This run uses the IHP SG13G2 PDK with a modified .lib file. The gates' delay, capacitance and power values were changed, so the results differ from those of the original IHP SG13G2. The other PDK files (.lef, .gds, wire RC) are unchanged.

## src/rtl/demux_sched.sv

```systemverilog
// demux_sched: single-item holding scheduler in front of a 1-to-N demux.
// Picks the lane by round-robin over enabled lanes or by per-item address,
// applies per-lane backpressure and counts delivered/dropped items.
module demux_sched #(
  parameter  int N  = 4,
  parameter  int W  = 8,
  localparam int SW = $clog2(N)
) (
  input  logic          clk,
  input  logic          rst,
  input  logic          in_valid,
  output logic          in_ready,
  input  logic [W-1:0]  in_data,
  input  logic [SW-1:0] in_dest,
  input  logic          mode,
  input  logic [N-1:0]  lane_mask,
  input  logic [N-1:0]  lane_ready,
  output logic [N-1:0]  out_valid,
  output logic [W-1:0]  out_data,
  output logic [SW-1:0] out_sel,
  output logic          busy,
  output logic [15:0]   sent_cnt,
  output logic [7:0]    drop_cnt
);

  localparam logic [0:0] IDLE = 1'b0;
  localparam logic [0:0] HOLD = 1'b1;

  logic [0:0]    state_q, state_d;
  logic [W-1:0]  data_q,  data_d;
  logic [SW-1:0] sel_q,   sel_d;
  logic [SW-1:0] ptr_q,   ptr_d;
  logic [15:0]   sent_q,  sent_d;
  logic [7:0]    drop_q,  drop_d;

  logic          deliver, accept, load, drop, addr_ok, rr_found;
  logic [SW-1:0] rr_tgt, tgt;

  // Round-robin search: first enabled lane at or after ptr, wrapping at N-1.
  always_comb begin
    logic [SW:0] idx;
    rr_found = 1'b0;
    rr_tgt   = '0;
    idx      = '0;
    for (int i = 0; i < N; i++) begin
      idx = {1'b0, ptr_q} + (SW+1)'(i);
      if (idx >= (SW+1)'(N)) idx = idx - (SW+1)'(N);
      if (!rr_found && lane_mask[idx[SW-1:0]]) begin
        rr_found = 1'b1;
        rr_tgt   = idx[SW-1:0];
      end
    end
  end

  // Handshake decode: delivery, acceptance, and whether an accepted item loads or drops.
  always_comb begin
    addr_ok  = ({1'b0, in_dest} < (SW+1)'(N)) && lane_mask[in_dest];
    deliver  = (state_q == HOLD) && lane_ready[sel_q];
    // Holding with a stalled lane blocks upstream; RR with no lane enabled has nowhere to go.
    in_ready = !rst && ((state_q == IDLE) || deliver) && (mode || (|lane_mask));
    accept   = in_valid && in_ready;
    load     = accept && (mode ? addr_ok : rr_found);
    drop     = accept && mode && !addr_ok;
    tgt      = mode ? in_dest : rr_tgt;
  end

  // Next-state: load wins over delivery so back-to-back items see no bubble.
  always_comb begin
    state_d = state_q;
    data_d  = data_q;
    sel_d   = sel_q;
    ptr_d   = ptr_q;
    sent_d  = sent_q + {15'd0, deliver};
    drop_d  = (drop && (drop_q != 8'hFF)) ? drop_q + 8'd1 : drop_q;
    if (load) begin
      state_d = HOLD;
      data_d  = in_data;
      sel_d   = tgt;
      if (!mode) ptr_d = (rr_tgt == SW'(N-1)) ? '0 : rr_tgt + 1'b1;
    end else if (deliver) begin
      state_d = IDLE;
    end
  end

  // State and counter registers; reset discards any held item without counting it.
  always_ff @(posedge clk) begin
    if (rst) begin
      state_q <= IDLE;
      data_q  <= '0;
      sel_q   <= '0;
      ptr_q   <= '0;
      sent_q  <= '0;
      drop_q  <= '0;
    end else begin
      state_q <= state_d;
      data_q  <= data_d;
      sel_q   <= sel_d;
      ptr_q   <= ptr_d;
      sent_q  <= sent_d;
      drop_q  <= drop_d;
    end
  end

  assign out_valid = (state_q == HOLD) ? (N'(1) << sel_q) : '0;
  assign out_data  = data_q;
  assign out_sel   = sel_q;
  assign busy      = (state_q == HOLD);
  assign sent_cnt  = sent_q;
  assign drop_cnt  = drop_q;

endmodule
```

## config.mk

```make
export PLATFORM = ihp-sg13g2
export DESIGN_NAME = demux_sched
export DESIGN_NICKNAME = d
export VERILOG_FILES = /design/src/rtl/demux_sched.sv
export SDC_FILE = /design/constraint.sdc
export NUM_CORES = 1
export LEC_CHECK = 0
export BUFFER_PORTS_ARGS = -buffer_cell sg13g2_buf_4
export CORE_MARGIN = 25
export CORE_UTILIZATION = 48
export CTS_BUF_LIST = sg13g2_buf_8 sg13g2_buf_16
export CTS_CLUSTER_DIAMETER = 120
export DETAILED_ROUTE_END_ITERATION = 7
export LIB_FILES = /design/modified/sg13g2_stdcell_typ_1p20V_25C.lib
export PLACE_DENSITY = 0.88
export SETUP_SLACK_MARGIN = 0.1
export SKIP_LAST_GASP = 1
export SYNTH_ARGS = -nofsm -noshare
export SYNTH_HDL_FRONTEND = slang
export SYNTH_SLANG_ARGS = --single-unit
```

## constraint.sdc

```tcl
create_clock -name clk -period 1.6 [get_ports clk]
set_clock_uncertainty 0.2 [all_clocks]
set_input_delay 0.16 -clock clk [delete_from_list [all_inputs] [get_ports clk]]
set_output_delay 0.16 -clock clk [all_outputs]
set_load 0.05 [all_outputs]
```

## ihp-sg13g2_excerpts/config.mk

```make
# From ihp-sg13g2/config.mk (excerpt)
# The design's config.mk overrides what is set with ?=.
export DONT_USE_CELLS += \
sg13g2_lgcp_1 \
sg13g2_sighold \
sg13g2_slgcp_1 \
sg13g2_dfrbp_2
export IO_PLACER_V ?= Metal2
export IO_PLACER_H ?= Metal3
export MIN_ROUTING_LAYER    ?= Metal2
export MAX_ROUTING_LAYER    ?= Metal5
```

## ihp-sg13g2_excerpts/tech.lef

```lef
# From ihp-sg13g2/lef/sg13g2_tech.lef (excerpt)
LAYER Metal1
  TYPE ROUTING ;
  DIRECTION HORIZONTAL ;
  PITCH 0.42 ;
  WIDTH 0.16 ;
END Metal1
LAYER Metal2
  TYPE ROUTING ;
  DIRECTION VERTICAL ;
  PITCH 0.48 ;
  WIDTH 0.20 ;
END Metal2
LAYER Metal3
  TYPE ROUTING ;
  DIRECTION HORIZONTAL ;
  PITCH 0.42 ;
  WIDTH 0.20 ;
END Metal3
LAYER Metal4
  TYPE ROUTING ;
  DIRECTION VERTICAL ;
  PITCH 0.48 ;
  WIDTH 0.20 ;
END Metal4
LAYER Metal5
  TYPE ROUTING ;
  DIRECTION HORIZONTAL ;
  PITCH 0.42 ;
  WIDTH 0.20 ;
END Metal5
# From ihp-sg13g2/lef/sg13g2_stdcell.lef (excerpt)
SITE CoreSite
  CLASS CORE ;
  SIZE 0.48 BY 3.78 ;
END CoreSite
```

## ihp-sg13g2_excerpts/setRC.tcl

```tcl
# From ihp-sg13g2/setRC.tcl (excerpt)
# Resistance in kohm and capacitance in pF, per um of wire. Final timing uses extracted values instead.
set_layer_rc -layer Metal2 -resistance 2.53519E-03 -capacitance 1.69121E-04
set_layer_rc -layer Metal3 -resistance 1.54329E-03 -capacitance 1.82832E-04
set_layer_rc -layer Metal4 -resistance 6.31424E-04 -capacitance 1.66454E-04
set_layer_rc -layer Metal5 -resistance 6.84051E-04 -capacitance 8.57431E-05
set_wire_rc -signal -resistance 2.07259E-03 -capacitance 1.73072E-04
set_wire_rc -clock -resistance 2.48603E-03 -capacitance 1.44812E-04
```

## ihp-sg13g2_excerpts/modified/cells.lib

```liberty
/* modified .lib: these are not the original PDK's values */
/* An excerpt, not the whole library; the values are the modified ones that the flow read. Cells:
   for some kinds of gate, the type with the most total area after synthesis of the first run. Some
   cells of the worst setup path after synthesis of the first run are included. Delay tables are
   given for some arcs of that path, cut to the rows and columns near its slews and loads. The other
   tables are samples, cut to their first index points. Other cells, attributes and tables are
   omitted. */
/* /design/modified/sg13g2_stdcell_typ_1p20V_25C.lib (modified) */
library (sg13g2_stdcell_typ_1p20V_25C) {
  delay_model : table_lookup;
  capacitive_load_unit (1,pf);
  leakage_power_unit : "1pW";
  time_unit : "1ns";
  voltage_unit : "1V";
  input_threshold_pct_fall : 50;
  input_threshold_pct_rise : 50;
  nom_voltage : 1.2;
  output_threshold_pct_fall : 50;
  output_threshold_pct_rise : 50;
  slew_lower_threshold_pct_fall : 20;
  slew_lower_threshold_pct_rise : 20;
  slew_upper_threshold_pct_fall : 80;
  slew_upper_threshold_pct_rise : 80;
  power_lut_template (POWER_7x7ds1) {
    variable_1 : input_transition_time;
    variable_2 : total_output_net_capacitance;
  }
  lu_table_template (TIMING_DELAY_7x7ds1) {
    variable_1 : input_net_transition;
    variable_2 : total_output_net_capacitance;
  }
  power_lut_template (passive_POWER_7x1ds1) {
    variable_1 : input_transition_time;
  }
  cell (sg13g2_a21oi_1) {
    area : 9.072;
    cell_leakage_power : 103.029;
    pin (Y) {
      direction : "output";
      function : "!((A1*A2)+B1)";
      timing () {
        related_pin : "A1";
        timing_sense : negative_unate;
        timing_type : combinational;
        cell_rise (TIMING_DELAY_7x7ds1) {
          index_1 ("0.0186, 0.0966, 0.174");
          index_2 ("0.001, 0.0234");
          values ( \
            "0.0684889, 0.260906", \
            "0.106066, 0.308297", \
            "0.126635, 0.34814" \
          );
        }
      }
    }
    pin (A1) {
      direction : "input";
      capacitance : 0.00295364;
      rise_capacitance : 0.0029262;
      fall_capacitance : 0.00298108;
    }
    pin (A2) {
      direction : "input";
      capacitance : 0.0029885;
      rise_capacitance : 0.0030339;
      fall_capacitance : 0.0029431;
    }
    pin (B1) {
      direction : "input";
      capacitance : 0.00282072;
      rise_capacitance : 0.00288982;
      fall_capacitance : 0.00275163;
    }
  }
  cell (sg13g2_and4_1) {
    area : 14.5152;
    cell_leakage_power : 176.214;
    pin (X) {
      direction : "output";
      function : "(A*B*C*D)";
      timing () {
        related_pin : "A";
        timing_sense : positive_unate;
        timing_type : combinational;
        cell_rise (TIMING_DELAY_7x7ds1) {
          index_1 ("0.0186, 0.0966, 0.174");
          index_2 ("0.001, 0.0234, 0.039");
          values ( \
            "0.106956, 0.184851, 0.227685", \
            "0.135228, 0.213768, 0.256526", \
            "0.158319, 0.237721, 0.280764" \
          );
        }
      }
    }
    pin (A) {
      direction : "input";
      capacitance : 0.00187212;
      rise_capacitance : 0.00186156;
      fall_capacitance : 0.00188268;
    }
    pin (B) {
      direction : "input";
      capacitance : 0.00197167;
      rise_capacitance : 0.00199891;
      fall_capacitance : 0.00194443;
    }
    pin (C) {
      direction : "input";
      capacitance : 0.00196804;
      rise_capacitance : 0.00200263;
      fall_capacitance : 0.00193345;
    }
    pin (D) {
      direction : "input";
      capacitance : 0.00197433;
      rise_capacitance : 0.00201637;
      fall_capacitance : 0.00193228;
    }
  }
  cell (sg13g2_buf_1) {
    area : 7.2576;
    cell_leakage_power : 124.658;
    pin (X) {
      direction : "output";
      function : "A";
      timing () {
        related_pin : "A";
        timing_sense : positive_unate;
        timing_type : combinational;
        cell_rise (TIMING_DELAY_7x7ds1) {
          index_1 ("0.0186, 0.0966");
          index_2 ("0.001, 0.0234, 0.039");
          values ( \
            "0.0705753, 0.163747, 0.225625", \
            "0.117824, 0.211904, 0.273882" \
          );
        }
      }
    }
    pin (A) {
      direction : "input";
      capacitance : 0.00199178;
      rise_capacitance : 0.0020176;
      fall_capacitance : 0.00196596;
    }
  }
  cell (sg13g2_dfrbpq_1) {
    area : 48.9888;
    cell_leakage_power : 760.669;
    pin (Q) {
      direction : "output";
      function : "IQ";
      timing () {
        related_pin : "CLK";
        timing_sense : non_unate;
        timing_type : rising_edge;
        cell_rise (TIMING_DELAY_7x7ds1) {
          index_1 ("0.0186, 0.0966");
          index_2 ("0.039, 0.0648, 0.108, 0.18");
          values ( \
            "0.241034, 0.306435, 0.415218, 0.59647", \
            "0.275852, 0.340928, 0.449783, 0.63115" \
          );
        }
      }
    }
    pin (CLK) {
      direction : "input";
      capacitance : 0.00207726;
      rise_capacitance : 0.00222701;
      fall_capacitance : 0.00190255;
      internal_power () {
        rise_power (passive_POWER_7x1ds1) {
          index_1 ("0.0186, 0.0966, 0.174");
          values ( \
            "0.00706995, 0.00682272, 0.00683962" \
          );
        }
      }
    }
    pin (D) {
      direction : "input";
      capacitance : 0.00106471;
      rise_capacitance : 0.00105715;
      fall_capacitance : 0.00107229;
    }
    pin (RESET_B) {
      direction : "input";
      capacitance : 0.00381499;
      rise_capacitance : 0.00382244;
      fall_capacitance : 0.00380879;
    }
    ff (IQ,IQN) {
      clear : "RESET_B'";
      clocked_on : "CLK";
      next_state : "D";
    }
  }
  cell (sg13g2_inv_1) {
    area : 5.4432;
    cell_leakage_power : 69.9336;
    pin (Y) {
      direction : "output";
      function : "!(A)";
      timing () {
        related_pin : "A";
        timing_sense : negative_unate;
        timing_type : combinational;
        cell_rise (TIMING_DELAY_7x7ds1) {
          index_1 ("0.0186, 0.0966");
          index_2 ("0.001, 0.0234");
          values ( \
            "0.0166574, 0.0687665", \
            "0.0322651, 0.103177" \
          );
        }
      }
    }
    pin (A) {
      direction : "input";
      capacitance : 0.00255203;
      rise_capacitance : 0.00259809;
      fall_capacitance : 0.00250598;
    }
  }
  cell (sg13g2_mux4_1) {
    area : 38.1024;
    cell_leakage_power : 385.929;
    pin (X) {
      direction : "output";
      function : "(A0*(!S0*!S1))+(A1*(S0*!S1))+(A2*(!S0*S1))+(A3*(S0*S1))";
      timing () {
        related_pin : "A0";
        timing_sense : positive_unate;
        timing_type : combinational;
        cell_rise (TIMING_DELAY_7x7ds1) {
          index_1 ("0.0186, 0.0966, 0.174");
          index_2 ("0.001, 0.0234, 0.039");
          values ( \
            "0.147118, 0.232377, 0.280492", \
            "0.182377, 0.267781, 0.315914", \
            "0.211863, 0.298282, 0.346437" \
          );
        }
      }
    }
    pin (A0) {
      direction : "input";
      capacitance : 0.0021981;
      rise_capacitance : 0.00223245;
      fall_capacitance : 0.00216375;
    }
    pin (A1) {
      direction : "input";
      capacitance : 0.00218019;
      rise_capacitance : 0.00221243;
      fall_capacitance : 0.00214796;
    }
    pin (A2) {
      direction : "input";
      capacitance : 0.00219703;
      rise_capacitance : 0.00223001;
      fall_capacitance : 0.00216405;
    }
    pin (A3) {
      direction : "input";
      capacitance : 0.00224582;
      rise_capacitance : 0.00227788;
      fall_capacitance : 0.00221375;
    }
    pin (S0) {
      direction : "input";
      capacitance : 0.00651654;
      rise_capacitance : 0.00776622;
      fall_capacitance : 0.00526685;
    }
    pin (S1) {
      direction : "input";
      capacitance : 0.00396426;
      rise_capacitance : 0.00400791;
      fall_capacitance : 0.00392061;
    }
  }
  cell (sg13g2_nand2_1) {
    area : 7.2576;
    cell_leakage_power : 82.8705;
    pin (Y) {
      direction : "output";
      function : "!(A*B)";
      internal_power () {
        related_pin : "B";
        rise_power (POWER_7x7ds1) {
          index_1 ("0.0186, 0.0966, 0.174");
          index_2 ("0.001, 0.0234");
          values ( \
            "0.00126598, 0.00136173", \
            "0.00116697, 0.00127338", \
            "0.00124248, 0.00123336" \
          );
        }
      }
    }
    pin (A) {
      direction : "input";
      capacitance : 0.0026262;
      rise_capacitance : 0.00266415;
      fall_capacitance : 0.00258824;
    }
    pin (B) {
      direction : "input";
      capacitance : 0.00271009;
      rise_capacitance : 0.00281739;
      fall_capacitance : 0.00260278;
    }
  }
  cell (sg13g2_nand2b_1) {
    area : 9.072;
    pin (Y) {
      direction : "output";
      function : "!(!A_N*B)";
      timing () {
        related_pin : "A_N";
        timing_sense : positive_unate;
        timing_type : combinational;
        cell_rise (TIMING_DELAY_7x7ds1) {
          index_1 ("0.0966, 0.174, 0.3294, 0.6408");
          index_2 ("0.001, 0.0234");
          values ( \
            "0.118763, 0.210564", \
            "0.148, 0.240641", \
            "0.189197, 0.284951", \
            "0.244861, 0.349232" \
          );
        }
      }
    }
    pin (A_N) {
      direction : "input";
      capacitance : 0.00204038;
      rise_capacitance : 0.00206761;
      fall_capacitance : 0.00201316;
    }
    pin (B) {
      direction : "input";
      capacitance : 0.00275309;
      rise_capacitance : 0.00286078;
      fall_capacitance : 0.00264541;
    }
  }
  cell (sg13g2_nor2_1) {
    area : 7.2576;
    cell_leakage_power : 112.776;
    pin (Y) {
      direction : "output";
      function : "!(A+B)";
      timing () {
        related_pin : "A";
        timing_sense : negative_unate;
        timing_type : combinational;
        cell_fall (TIMING_DELAY_7x7ds1) {
          index_1 ("0.0966, 0.174");
          index_2 ("0.001, 0.0234");
          values ( \
            "0.0576091, 0.138037", \
            "0.0744944, 0.177682" \
          );
        }
      }
    }
    pin (A) {
      direction : "input";
      capacitance : 0.00240214;
      rise_capacitance : 0.00237962;
      fall_capacitance : 0.00242465;
    }
    pin (B) {
      direction : "input";
      capacitance : 0.00230606;
      rise_capacitance : 0.00236429;
      fall_capacitance : 0.00224782;
    }
  }
  cell (sg13g2_nor4_1) {
    area : 10.8864;
    pin (Y) {
      direction : "output";
      function : "!(A+B+C+D)";
      timing () {
        related_pin : "D";
        timing_sense : negative_unate;
        timing_type : combinational;
        cell_rise (TIMING_DELAY_7x7ds1) {
          index_1 ("0.0186, 0.0966, 0.174");
          index_2 ("0.0234, 0.039, 0.0648");
          values ( \
            "0.381566, 0.586983, 0.926376", \
            "0.410099, 0.616476, 0.956932", \
            "0.440453, 0.646656, 0.987138" \
          );
        }
      }
    }
    pin (A) {
      direction : "input";
      capacitance : 0.00235953;
      rise_capacitance : 0.0023324;
      fall_capacitance : 0.00238666;
    }
    pin (B) {
      direction : "input";
      capacitance : 0.00237237;
      rise_capacitance : 0.00236516;
      fall_capacitance : 0.00237957;
    }
    pin (C) {
      direction : "input";
      capacitance : 0.00234814;
      rise_capacitance : 0.00235907;
      fall_capacitance : 0.0023372;
    }
    pin (D) {
      direction : "input";
      capacitance : 0.00223775;
      rise_capacitance : 0.00231032;
      fall_capacitance : 0.00216518;
    }
  }
  cell (sg13g2_o21ai_1) {
    area : 9.072;
    cell_leakage_power : 101.312;
    pin (Y) {
      direction : "output";
      function : "!((A1+A2)*B1)";
      timing () {
        related_pin : "A1";
        timing_sense : negative_unate;
        timing_type : combinational;
        cell_rise (TIMING_DELAY_7x7ds1) {
          index_1 ("0.0186, 0.0966, 0.174");
          index_2 ("0.001, 0.0234, 0.039");
          values ( \
            "0.0855571, 0.286243, 0.42366", \
            "0.122046, 0.327721, 0.4655", \
            "0.145772, 0.363219, 0.501503" \
          );
        }
      }
      internal_power () {
        related_pin : "B1";
        rise_power (POWER_7x7ds1) {
          index_1 ("0.0186, 0.0966, 0.174");
          index_2 ("0.001, 0.0234");
          values ( \
            "0.000914854, 0.00119228", \
            "0.000832005, 0.00106478", \
            "0.000912103, 0.000986637" \
          );
        }
      }
    }
    pin (A1) {
      direction : "input";
      capacitance : 0.00279839;
      rise_capacitance : 0.00287527;
      fall_capacitance : 0.0027215;
    }
    pin (A2) {
      direction : "input";
      capacitance : 0.0027727;
      rise_capacitance : 0.00292786;
      fall_capacitance : 0.00261754;
    }
    pin (B1) {
      direction : "input";
      capacitance : 0.00266399;
      rise_capacitance : 0.00273868;
      fall_capacitance : 0.0025893;
    }
  }
  cell (sg13g2_or3_1) {
    area : 12.7008;
    cell_leakage_power : 199.954;
    pin (X) {
      direction : "output";
      function : "(A+B+C)";
      timing () {
        related_pin : "A";
        timing_sense : positive_unate;
        timing_type : combinational;
        cell_rise (TIMING_DELAY_7x7ds1) {
          index_1 ("0.0186, 0.0966, 0.174");
          index_2 ("0.001, 0.0234");
          values ( \
            "0.0593919, 0.121621", \
            "0.0970066, 0.159599", \
            "0.12258, 0.186177" \
          );
        }
      }
    }
    pin (A) {
      direction : "input";
      capacitance : 0.00230886;
      rise_capacitance : 0.00231828;
      fall_capacitance : 0.00229946;
    }
    pin (B) {
      direction : "input";
      capacitance : 0.00224959;
      rise_capacitance : 0.0022823;
      fall_capacitance : 0.00221688;
    }
    pin (C) {
      direction : "input";
      capacitance : 0.00213874;
      rise_capacitance : 0.00222446;
      fall_capacitance : 0.00205303;
    }
  }
  cell (sg13g2_tiehi) {
    area : 7.2576;
    cell_leakage_power : 69.0987;
    pin (L_HI) {
      direction : "output";
      function : "1";
    }
  }
  cell (sg13g2_xor2_1) {
    area : 14.5152;
    cell_leakage_power : 194.058;
    pin (X) {
      direction : "output";
      function : "(A^B)";
      timing () {
        related_pin : "A";
        timing_sense : non_unate;
        timing_type : combinational;
        cell_rise (TIMING_DELAY_7x7ds1) {
          index_1 ("0.0186, 0.0966, 0.174");
          index_2 ("0.001, 0.0234, 0.039");
          values ( \
            "0.0569644, 0.184947, 0.272602", \
            "0.0847194, 0.217054, 0.304994", \
            "0.101704, 0.244081, 0.332758" \
          );
        }
      }
    }
    pin (A) {
      direction : "input";
      capacitance : 0.00471112;
      rise_capacitance : 0.00476719;
      fall_capacitance : 0.00465504;
    }
    pin (B) {
      direction : "input";
      capacitance : 0.0042112;
      rise_capacitance : 0.00427775;
      fall_capacitance : 0.00414465;
    }
  }
}
```

(results with the modified .lib)
# The excerpt's cells in the synthesized netlist of the first run
[synth_cells_by_type] lib_cell="dfrbpq_1" n=37 area_um2=1812.6
[synth_cells_by_type] lib_cell="nand2_1" n=30 area_um2=217.7
[synth_cells_by_type] lib_cell="o21ai_1" n=22 area_um2=199.6
[synth_cells_by_type] lib_cell="nor2_1" n=23 area_um2=166.9
[synth_cells_by_type] lib_cell="xor2_1" n=9 area_um2=130.6
[synth_cells_by_type] lib_cell="a21oi_1" n=14 area_um2=127.0
[synth_cells_by_type] lib_cell="mux4_1" n=2 area_um2=76.2
[synth_cells_by_type] lib_cell="and4_1" n=5 area_um2=72.6
[synth_cells_by_type] lib_cell="buf_1" n=7 area_um2=50.8
[synth_cells_by_type] lib_cell="or3_1" n=4 area_um2=50.8
[synth_cells_by_type] lib_cell="inv_1" n=7 area_um2=38.1
[synth_cells_by_type] lib_cell="nor4_1" n=3 area_um2=32.7
[synth_cells_by_type] lib_cell="nand2b_1" n=3 area_um2=27.2
[synth_cells_by_type] lib_cell="tiehi" n=1 area_um2=7.3
[synth_cells_by_type] lib_cell="types not in the excerpt (17)" n=54 area_um2=640.4
[synth_cells_by_type] lib_cell="all cells" n=221 area_um2=3650.5

# Cell delays on the worst setup path before layout of the first run
# OpenSTA, ideal clock, no wires.
[synth_path_start] path_type="register to output" launch_clock_arrival_ns=0.0000
[synth_arcs] lib_cell="dfrbpq_1" pins="CLK to Q" edge_in_out="rise to rise" input_transition_ns=0.0000 output_load_pF=0.0654 arc_delay_ns=0.2998
[synth_arcs] lib_cell="nand2b_1" pins="A_N to Y" edge_in_out="rise to rise" input_transition_ns=0.2471 output_load_pF=0.0071 arc_delay_ns=0.1930
[synth_arcs] lib_cell="nor2_1" pins="A to Y" edge_in_out="rise to fall" input_transition_ns=0.1036 output_load_pF=0.0182 arc_delay_ns=0.1223
[synth_arcs] lib_cell="nor4_1" pins="D to Y" edge_in_out="fall to rise" input_transition_ns=0.0896 output_load_pF=0.0500 arc_delay_ns=0.7590
[synth_capture] arrival_time_ns=1.3740 t_required_ns=1.2400 path_slack_ns=-0.1340

(results with the modified .lib)
==> impl_metrics.py, run 1 <==
metrics = {
    "critical_path": {
        "cp_num_buf_inv": 2,
        "r2r-end": "drop_cnt[0]",
        "cp-startpoint": "out_sel[0]",
        "cp-endpoint": "drop_cnt[0]",
        "path_delay_family": "compound AO/OA/AOI/OAI gates",
        "slowest_delay_ns": 0.29,
        "crit_chain": "mux2_1, o21ai_1, nor4_2, buf_8, buf_1, a21o_1, o21ai_1",
        "r2r_slack_ns": 0.03,
        "required_ns": 1.52,
        "reg2reg_depth": 7,
        "critPathCaptureType": "flop",
        "crit_path_start_kind": "flop",
        "worst_ep_arrival_time_ns": 1.49,
        "r2r-start": "out_sel[0]",
        "path_class": "flop to flop",
        "worstPathMaxFanout": 6,
        "crit_cells": 7,
        "cp_common_cell": "o21ai_1",
        "crit_path_top_delay_cell": "o21ai_1",
    },
    "flow_run": {
        "cap_violations": 0,
    },
    "sta": {
        "slew_violations": 0,
        "finalCritPeriodShare_pct": 98.2,
        "setup_viol": 0,
        "hold_violations": 0,
        "worst_pin_slew_ns": 0.448,
        "slew_headroom_pct": 82.1,
        "tns_ns": 0,
        "max_freq_mhz": 636,
        "rsz0062_at_grt": "true",
        "drv_fanout": 0,
        "setup_slack_ns": 0.0282,
        "layout_min_cycle_time_ns": 1.57,
    },
    "hold_path": {
        "timing.hold.worst.class": "input pin to flop",
    },
    "clock_tree": {
        "clockBufferDepth": 2,
        "path_clk_slew_ns": 0.04,
        "h-tree-depth": 3,
        "cts_tree": "done",
        "clk_latency_ns": 0.25,
        "cts_sinks": 37,
        "clk_root_buffer_cell": "buf_8",
        "cts_buffers": 9,
    },
    "grt": {
        "grt_start_max_net_pins": 9,
        "antenna_found_initial": 0,
        "grt_pass1_wl_mm": 13.5,
        "globalRouteOverflowTotal": 0,
        "grt_pass1_vias": 2012,
        "grt_util_all_layers_pct": 6.39,
    },
    "floorplan": {
        "die_h_um": 137,
        "die-area_um2": 18800,
        "ios": 62,
        "die_x_um": 137,
        "start_util_pct": 50.8,
        "n_tap_cell": 0,
        "rows": 22,
        "core_area_um2": 7190,
    },
    "synth": {
        "syn_area_per_cell_um2": 16.5,
        "postSynthCellCount": 221,
        "synth.most_common_cell": "dfrbpq_1",
        "ys_ff_latch": 37,
        "synth_top_area_share_pct": 49.7,
        "synthDistinctLibCells": 31,
        "synth_top_area_cell": "dfrbpq_1",
        "synth_area_leaders": "dfrbpq_1 (50%), nand2_1 (6.0%), o21ai_1 (5.5%), nor2_1 (4.6%), xor2_1 (3.6%)",
        "yosysSeqAreaShare_pct": 49.7,
        "ys.flop_type": "dfrbpq_1",
        "yosys-top-cells-count": "dfrbpq_1 (37), nand2_1 (30), nor2_1 (23), o21ai_1 (22), a21oi_1 (14)",
        "ys.warnings.count": 1,
        "syn_area_um2": 3650,
    },
    "final_layout": {
        "area_delta_synth_final_pct": 52.1,
        "fillers": 300,
        "drive_gt1_share_pct": 29.8,
        "fin_util_pct": 77.3,
        "multi_input_area_um2": 1750,
        "nets": 390,
        "seq_area_um2": 1830,
        "diodes": 0,
    },
    "detailed_routing": {
        "wl_per_cell_um": 24.1,
        "drtAntennaViolNets": 0,
        "routed_via_density": 5.56,
        "drc": 0,
        "drt_iter0_markers": 170,
        "first_pass_iters": 4,
        "dr_total_vias": 2074,
        "wl_mm": 9.00,
    },
    "placed_design": {
        "pre_cts_ws_ns": -0.126,
        "port_buffers": 61,
        "globalplace.congestion": 0.514,
        "dp_hpwl_mm": 6.63,
    },
    "run_status": {
        "status": "complete, no violations",
    },
    "power": {
        "p_leak_nw": 178,
        "powerDensity_nw_per_um2": 304,
        "vdd_drop_max_mv": 2.19,
    },
}
layer usage:
| layer | global-route usage (%) | share of wire, % | wire length [µm] | vias up |
|---|---|---|---|---|
| Metal4 | 0.142 | 5.8 | 519 | 2 |
| Metal2 | 17.1 | 56 | 5030 | 929 |
| Metal5 | 0 | 0.32 | 29 | - |
| Metal3 | 9.20 | 38 | 3420 | 86 |
| Metal1 | - | - | - | 1057 |
cell usage in the layout (no fill, tap or decap), drive strengths merged:
cell type / count
nand3b: 1
and3: 3
nor2b: 7
nand4: 7
nor2: 23
xnor2: 5
inv: 14
nor3: 2
mux2: 4
tiehi: 37
buf: 110
and2: 5
a22oi: 1
or2: 2
xor2: 9
or3: 5
nor4: 5
nand3: 8
o21ai: 22
dfrbpq: 37
a21o: 2
and4: 5
mux4: 2
a21oi: 14
nand2: 30
dlygate4sd3: 9
or4: 1
nand2b: 3
registers in the layout (all words and copies together) (netlist names):
name / flops
drop_cnt: 8
out_data: 8
busy: 1
ptr_q: 2
sent_cnt: 16
out_sel: 2
power by group:
group          switching [mW]  internal [mW]
combinational           0.135          0.103
clock                   0.230          0.378
sequential             0.0159          0.824
worst min-delay path by stage:
stage | startpoint | end | slack, ns | cells after the start
final | in_dest[0] | out_sel[0] | 0.02 | 4
after floorplan | in_data[0] | out_data[0] | 0.07 | 2
after global routing | in_dest[0] | out_sel[0] | 0.03 | 4
after CTS | in_dest[0] | out_sel[0] | 0.02 | 4
after global placement | out_data[5] | out_data[5] | 0.09 | 2
after detailed placement | out_data[2] | out_data[2] | 0.1 | 2
through the flow:
| stage | instance area [µm²] | cells | hold slack, ns | total power [mW] |
|---|---|---|---|---|
| CTS | 5400 | 364 | 0.0153 | 1.68 |
| finish | 5550 | 373 | 0.0250 | 1.69 |
| floorplan | 3940 | 257 | 0.0693 | 0.952 |
| detailed placement | 4890 | 329 | 0.0972 | 1.05 |
| global route | 5550 | 373 | 0.0283 | 1.76 |
| global placement | 4890 | 329 | 0.0898 | 1.04 |
tightest hold or removal path: cells and delay by family:
| kind | cells | cell delay, ns |
|---|---|---|
| mux | 1 | 0.09 |
| buf+inv | 2 | 0.11 |
| compound gates | 1 | 0.08 |
what timing repair did:
action	4_1_cts	5_1_grt
pin swaps	4	19
setup buffers	10	11
gates resized for setup	5	22
setup endpoints to repair	21	33
hold buffers	9	0
hold endpoints to repair	11	0
cell families after synthesis:
group | after synthesis | synth area share, %
multiplexers | 6 | 4.08
AND/OR/NAND/NOR | 107 | 27.0
buffers and inverters | 17 | 3.58
AO/OA/AOI/OAI | 39 | 9.94
flip-flops | 37 | 49.7
XOR/XNOR | 14 | 5.57
other | 1 | 0.199
layout make-up:
cell class | instances | share of cell area, %
Clock buffer | 9 | 3.82
Clock inverter | 7 | 0.686
Inverter | 7 | 0.686
Multi-Input combinational cell | 166 | 31.5
Sequential cell | 37 | 33.0
Tie cell | 37 | 4.84
Timing Repair Buffer | 110 | 25.4
(Power assumes the default switching activity.)
==> inputs of run 2 (changes only) <==
--- a/config.mk
+++ b/config.mk
@@ -7,12 +7,13 @@
 export LEC_CHECK = 0
 export BUFFER_PORTS_ARGS = -buffer_cell sg13g2_buf_4
 export CORE_MARGIN = 25
-export CORE_UTILIZATION = 48
-export CTS_BUF_LIST = sg13g2_buf_8 sg13g2_buf_16
+export CORE_UTILIZATION = 45
+export CTS_BUF_LIST = sg13g2_buf_4
 export CTS_CLUSTER_DIAMETER = 120
 export DETAILED_ROUTE_END_ITERATION = 7
 export LIB_FILES = /design/modified/sg13g2_stdcell_typ_1p20V_25C.lib
-export PLACE_DENSITY = 0.88
+export PLACE_DENSITY = 0.84
+export RECOVER_POWER = 50
 export SETUP_SLACK_MARGIN = 0.1
 export SKIP_LAST_GASP = 1
 export SYNTH_ARGS = -nofsm -noshare
(results with the modified .lib)
==> run 2 against run 1 <==
Effect of this change: fmax rose by 1.1%; design area fell by 3.6%; die area rose by 4.2%; non-clock buffer count rose by 8; cell count rose by 2.1%; utilization fell by 8.3 points; first-iteration DRC count fell by 31%; wire length rose by 0.57%; power fell by 13%; sequential power fell by 0.8%; count of clock-buffer cells in the layout did not move.
==> impl_metrics.py, run 2 (same netlist as run 1, synthesis figures left out) <==
metrics = {
    "detailed_routing": {
        "routed_via_density": 5.49,
        "drt_iter0_markers": 117,
        "first_pass_iters": 4,
        "wl_mm": 9.05,
        "wl_per_cell_um": 23.8,
        "dr_total_vias": 2093,
        "drc": 0,
        "drtAntennaViolNets": 0,
    },
    "clock_tree": {
        "clk_root_buffer_cell": "buf_4",
        "cts_tree": "done",
        "cts_buffers": 9,
        "cts_sinks": 37,
        "h-tree-depth": 3,
        "clk_latency_ns": 0.32,
        "path_clk_slew_ns": 0.06,
        "clockBufferDepth": 2,
    },
    "sta": {
        "max_freq_mhz": 643,
        "drv_fanout": 0,
        "worst_pin_slew_ns": 0.350,
        "rsz0062_at_grt": "true",
        "setup_viol": 0,
        "finalCritPeriodShare_pct": 97.1,
        "layout_min_cycle_time_ns": 1.55,
        "tns_ns": 0,
        "slew_violations": 0,
        "hold_violations": 0,
        "slew_headroom_pct": 86.0,
    },
    "placed_design": {
        "port_buffers": 61,
        "globalplace.congestion": 0.511,
        "postPlaceCellArea_um2": 4870,
        "dp_hpwl_mm": 6.55,
    },
    "final_layout": {
        "nets": 398,
        "final_cell_mix": "buf_1 (67), tiehi (37), buf_4 (34)",
        "diodes": 0,
        "drive_gt1_share_pct": 21.8,
        "postLayoutCellArea_um2": 5350,
        "multi_input_area_um2": 1790,
        "final_common_cell": "buf_1",
        "fillers": 369,
        "seq_area_um2": 1830,
        "area_delta_synth_final_pct": 46.7,
        "largest_reg_flops": 16,
    },
    "grt": {
        "grt_start_max_net_pins": 9,
        "globalRouteOverflowTotal": 0,
        "antenna_found_initial": 0,
        "grt_pass1_vias": 1873,
        "grt_pass1_wl_mm": 12.5,
        "grt_util_all_layers_pct": 5.83,
    },
    "floorplan": {
        "die_x_um": 140,
        "rows": 23,
        "start_util_pct": 47.0,
        "die_h_um": 140,
        "n_tap_cell": 0,
        "die-area_um2": 19600,
        "core_area_um2": 7760,
        "ios": 62,
    },
    "critical_path": {
        "worst_ep_arrival_time_ns": 1.56,
        "cp-endpoint": "out_data[5]",
        "path_class": "flop to flop",
        "crit_path_start_kind": "flop",
        "slowest_delay_ns": 0.21,
        "reg2reg_depth": 8,
        "r2r-start": "out_sel[1]",
        "critPathCaptureType": "flop",
        "crit_path_top_delay_cell": "buf_2",
        "r2r_slack_ns": 0.05,
        "r2r-end": "out_data[5]",
        "required_ns": 1.60,
        "crit_chain": "nand2b_2, nor2_2, buf_1, nor4_2, buf_2, buf_8, nand2_2, o21ai_1",
        "cp-startpoint": "out_sel[1]",
        "worstPathMaxFanout": 8,
    },
    "run_status": {
        "status": "complete, no violations",
    },
    "power": {
        "power_frac_clock_pct": 27.0,
        "p_leak_nw": 223,
        "p_int_mw": 1.11,
        "vdd_drop_max_mv": 1.75,
        "p_switching_mw": 0.351,
        "power_frac_comb_pct": 16.0,
        "powerDensity_nw_per_um2": 273,
        "p_seq_share_pct": 57.1,
        "switching_share_pct": 24.1,
    },
    "flow_run": {
        "cap_violations": 0,
    },
    "hold_path": {
        "timing.hold.worst.class": "input pin to flop",
        "min_from": "rst",
    },
}
run 2: cell types whose count changed in the layout (fill, tap and decap cells not counted), sizes merged:
cell / previous run / this run
buf: 110 / 116
dlygate4sd3: 9 / 11
run 2: worst min-delay path by stage:
stage                        end  slack (ns)  depth (start not counted)
floorplan            out_data[0]        0.07                          2
global placement     out_data[5]        0.09                          2
detailed placement   drop_cnt[0]        0.09                          1
CTS                  sent_cnt[0]        0.02                          3
global route        sent_cnt[10]        0.03                          3
finish               sent_cnt[6]        0.03                          3
run 2: critical path: cells and delay by family, from the launching register on:
kind	cells	cell delay [ns]
buf+inv	3	0.50
compound gates	1	0.05
flops	1	0.20
simple gates	4	0.49
run 2: layer usage:
| metal | track usage, % | wire, µm |
|---|---|---|
| Metal4 | 0 | 391 |
| Metal2 | 16.4 | 5240 |
| Metal5 | 0 | 0 |
| Metal3 | 7.98 | 3420 |
run 2: power groups by stage:
stage	clock [mW]	combinational [mW]	sequential, mW
2_1_floorplan	0	0.0663	0.886
3_3_place_gp	0	0.188	0.849
3_5_place_dp	0	0.193	0.849
4_1_cts	0.402	0.212	0.836
5_1_grt	0.450	0.253	0.834
6_report	0.394	0.233	0.833
run 2: metrics by stage:
| step | hold WS, ns | worst slack [ns] | total power [mW] | instances | util, % |
|---|---|---|---|---|---|
| 6_report | 0.0294 | 0.0459 | 1.46 | 381 | 69.0 |
| 2_1_floorplan | 0.0693 | 0.0122 | 0.952 | 257 | - |
| 3_5_place_dp | 0.0946 | -0.110 | 1.04 | 327 | 62.8 |
| 5_1_grt | 0.0320 | -0.0493 | 1.54 | 381 | 69.0 |
| 3_3_place_gp | 0.0896 | -0.0391 | 1.04 | 327 | 62.8 |
| 4_1_cts | 0.0159 | -0.0236 | 1.45 | 358 | 67.9 |
run 2: area by class of cell:
class,instances,share of cell area [%]
Clock buffer,9,2.44
Multi-Input combinational cell,166,33.5
Sequential cell,37,34.2
Tie cell,37,5.02
Timing Repair Buffer,118,23.4
Inverter,7,0.712
Clock inverter,7,0.712
run 2: what timing repair did:
item,in CTS,in global routing
endpoints found under the setup margin,19,27
setup buffers,4,23
pin swaps,4,36
hold buffers,11,0
endpoints found under the hold margin,13,0
gates resized for setup,5,30
==> inputs of run 3 (changes only) <==
--- a/config.mk
+++ b/config.mk
@@ -8,7 +8,7 @@
 export BUFFER_PORTS_ARGS = -buffer_cell sg13g2_buf_4
 export CORE_MARGIN = 25
 export CORE_UTILIZATION = 45
-export CTS_BUF_LIST = sg13g2_buf_4
+export CTS_BUF_LIST = sg13g2_buf_16
 export CTS_CLUSTER_DIAMETER = 120
 export DETAILED_ROUTE_END_ITERATION = 7
 export LIB_FILES = /design/modified/sg13g2_stdcell_typ_1p20V_25C.lib
(results with the modified .lib)
==> run 3 against run 2 <==
Effect of this change: cell count down 1.0%; clock power grew to 2.6 times the previous value; power grew 43%; combinational power down 6%; non-clock buffer count fell by 4; sequential cell count stayed put.
==> impl_metrics.py, run 3 (same netlist as run 1, synthesis figures left out) <==
metrics = {
    "run_status": {
        "status": "complete, no violations",
    },
    "final_layout": {
        "final_common_cell": "buf_1",
        "drive_gt1_share_pct": 19.9,
        "largest_reg_flops": 16,
        "final_cell_mix": "buf_1 (67), tiehi (37), buf_4 (27)",
        "area_delta_synth_final_pct": 51.0,
        "postLayoutCellArea_um2": 5510,
        "nets": 394,
        "finalNonFillerCells": 377,
        "diodes": 0,
    },
    "placed_design": {
        "port_buffers": 61,
        "dp_cells": 327,
        "dp_hpwl_mm": 6.55,
        "globalplace.congestion": 0.511,
        "postPlaceCellArea_um2": 4870,
        "pre_cts_ws_ns": -0.110,
    },
    "grt": {
        "grt_pass1_vias": 1945,
        "grt_util_metal2_pct": 17.8,
        "grt_pass1_wl_mm": 13.4,
        "grt_util_all_layers_pct": 6.21,
        "globalRoutemetal3Util_pct": 8.25,
        "globalRouteOverflowTotal": 0,
        "use_metal4_pct": 0,
        "grt_start_max_net_pins": 9,
        "busiest_layer": "Metal2",
        "antenna_found_initial": 0,
    },
    "critical_path": {
        "cp_num_buf_inv": 2,
        "crit_path_start_kind": "flop",
        "crit_chain": "mux2_1, o21ai_1, buf_1, nor4_2, buf_2, nand4_1, a21oi_1",
        "slowest_delay_ns": 0.18,
        "critPathCaptureType": "flop",
        "required_ns": 1.50,
        "crit_path_top_delay_cell": "dfrbpq_2",
        "path_class": "flop to flop",
        "path_delay_family": "buffers and inverters",
        "worst_ep_arrival_time_ns": 1.44,
        "worstPathMaxFanout": 4,
    },
    "sta": {
        "hold_violations": 0,
        "slew_violations": 0,
        "max_freq_mhz": 649,
        "fin_hold_ws_ns": 0.0827,
        "finalCritPeriodShare_pct": 96.3,
        "drv_fanout": 0,
        "setup_viol": 0,
        "worst_pin_slew_ns": 0.349,
        "layout_min_cycle_time_ns": 1.54,
        "slew_headroom_pct": 86.1,
        "setup_slack_ns": 0.0598,
        "rsz0062_at_grt": "true",
    },
    "detailed_routing": {
        "wl_mm": 9.03,
        "routed_via_density": 5.41,
        "wl_per_cell_um": 24.0,
        "first_pass_iters": 4,
        "wl_metal4_um": 212,
        "drtAntennaViolNets": 0,
        "wl_metal3_mm": 3.38,
        "drt_iter0_markers": 172,
        "wl_metal2_mm": 5.44,
        "drc": 0,
        "dr_total_vias": 2038,
    },
    "clock_tree": {
        "clockBufferDepth": 2,
        "clk_root_buffer_cell": "buf_16",
        "clk_latency_ns": 0.23,
        "cts_buffers": 9,
        "cts_sinks": 37,
        "path_clk_slew_ns": 0.03,
        "h-tree-depth": 3,
        "cts_tree": "done",
    },
    "floorplan": {
        "ios": 62,
        "n_tap_cell": 0,
        "die_x_um": 140,
        "rows": 23,
        "core_area_um2": 7760,
        "die-area_um2": 19600,
        "start_util_pct": 47.0,
        "die_h_um": 140,
    },
    "power": {
        "vdd_drop_max_mv": 2.17,
        "powerDensity_nw_per_um2": 379,
        "p_total_mw": 2.09,
        "p_leak_nw": 222,
    },
    "hold_path": {
        "timing.hold.worst.class": "input pin to flop",
    },
    "flow_run": {
        "cap_violations": 0,
    },
}
==> run 3: changes by cell type in the layout (fill, tap and decap cells not counted), moves of 2 or more <==
| cell | previous run | this run |
|---|---|---|
| nand2_2 | 8 | 5 |
| dlygate4sd3_1 | 11 | 9 |
| nand2_1 | 22 | 25 |
| buf_4 | 34 | 27 |
| nor2_1 | 19 | 21 |
| buf_16 | 0 | 9 |
| nor2_2 | 4 | 2 |
| buf_8 | 6 | 2 |
==> run 3: layout make-up <==
class | instances | area (µm²)
Clock buffer | 9 | 408
Clock inverter | 7 | 38.1
Fill cell | 344 | 2250
Inverter | 7 | 38.1
Multi-Input combinational cell | 166 | 1770
Sequential cell | 37 | 1830
Tie cell | 37 | 269
Timing Repair Buffer | 114 | 1150
==> run 3: power breakdown <==
part | internal, mW | switching, mW
Combinational | 0.0862 | 0.134
Sequential | 0.825 | 0.0146
Clock | 0.740 | 0.288
==> run 3: worst paths after layout <==
kind                                  start     endpoint  slack (ns)  cells after the start
worst max-delay path             out_sel[0]  drop_cnt[4]        0.06                      7
worst min-delay path             in_dest[0]   out_sel[0]        0.08                      4
worst max register to register   out_sel[0]  drop_cnt[4]        0.06                      7
worst min register to register  drop_cnt[3]  drop_cnt[3]        0.10                      2
==> run 3: what timing repair did <==
action | 4_1_cts | 5_1_grt
hold buffers | 9 | 0
endpoints found under the setup margin | 18 | 25
pin swaps | 6 | 24
resized for setup | 8 | 15
setup buffers | 13 | 13
hold endpoints to repair | 11 | 0
==> run 3: per-stage QoR <==
| step | TNS, ns | util [%] |
|---|---|---|
| CTS | 0 | 72.1 |
| global placement | -0.0746 | 62.8 |
| detailed placement | -0.804 | 62.8 |
| finish | 0 | 71.0 |
| floorplan | 0 | - |
| global route | -0.0454 | 71.0 |
==> run 3: worst min-delay path, delay by kind of cell <==
family | cells | cell delay, ns
AO/OA/AOI/OAI | 1 | 0.09
buffers and inverters | 2 | 0.12
multiplexers | 1 | 0.11
==> run 3: layer usage <==
| layer | vias up | part of all wire, % |
|---|---|---|
| Metal1 | 1067 | - |
| Metal2 | 923 | 60 |
| Metal5 | - | 0 |
| Metal4 | 0 | 2.3 |
| Metal3 | 48 | 37 |
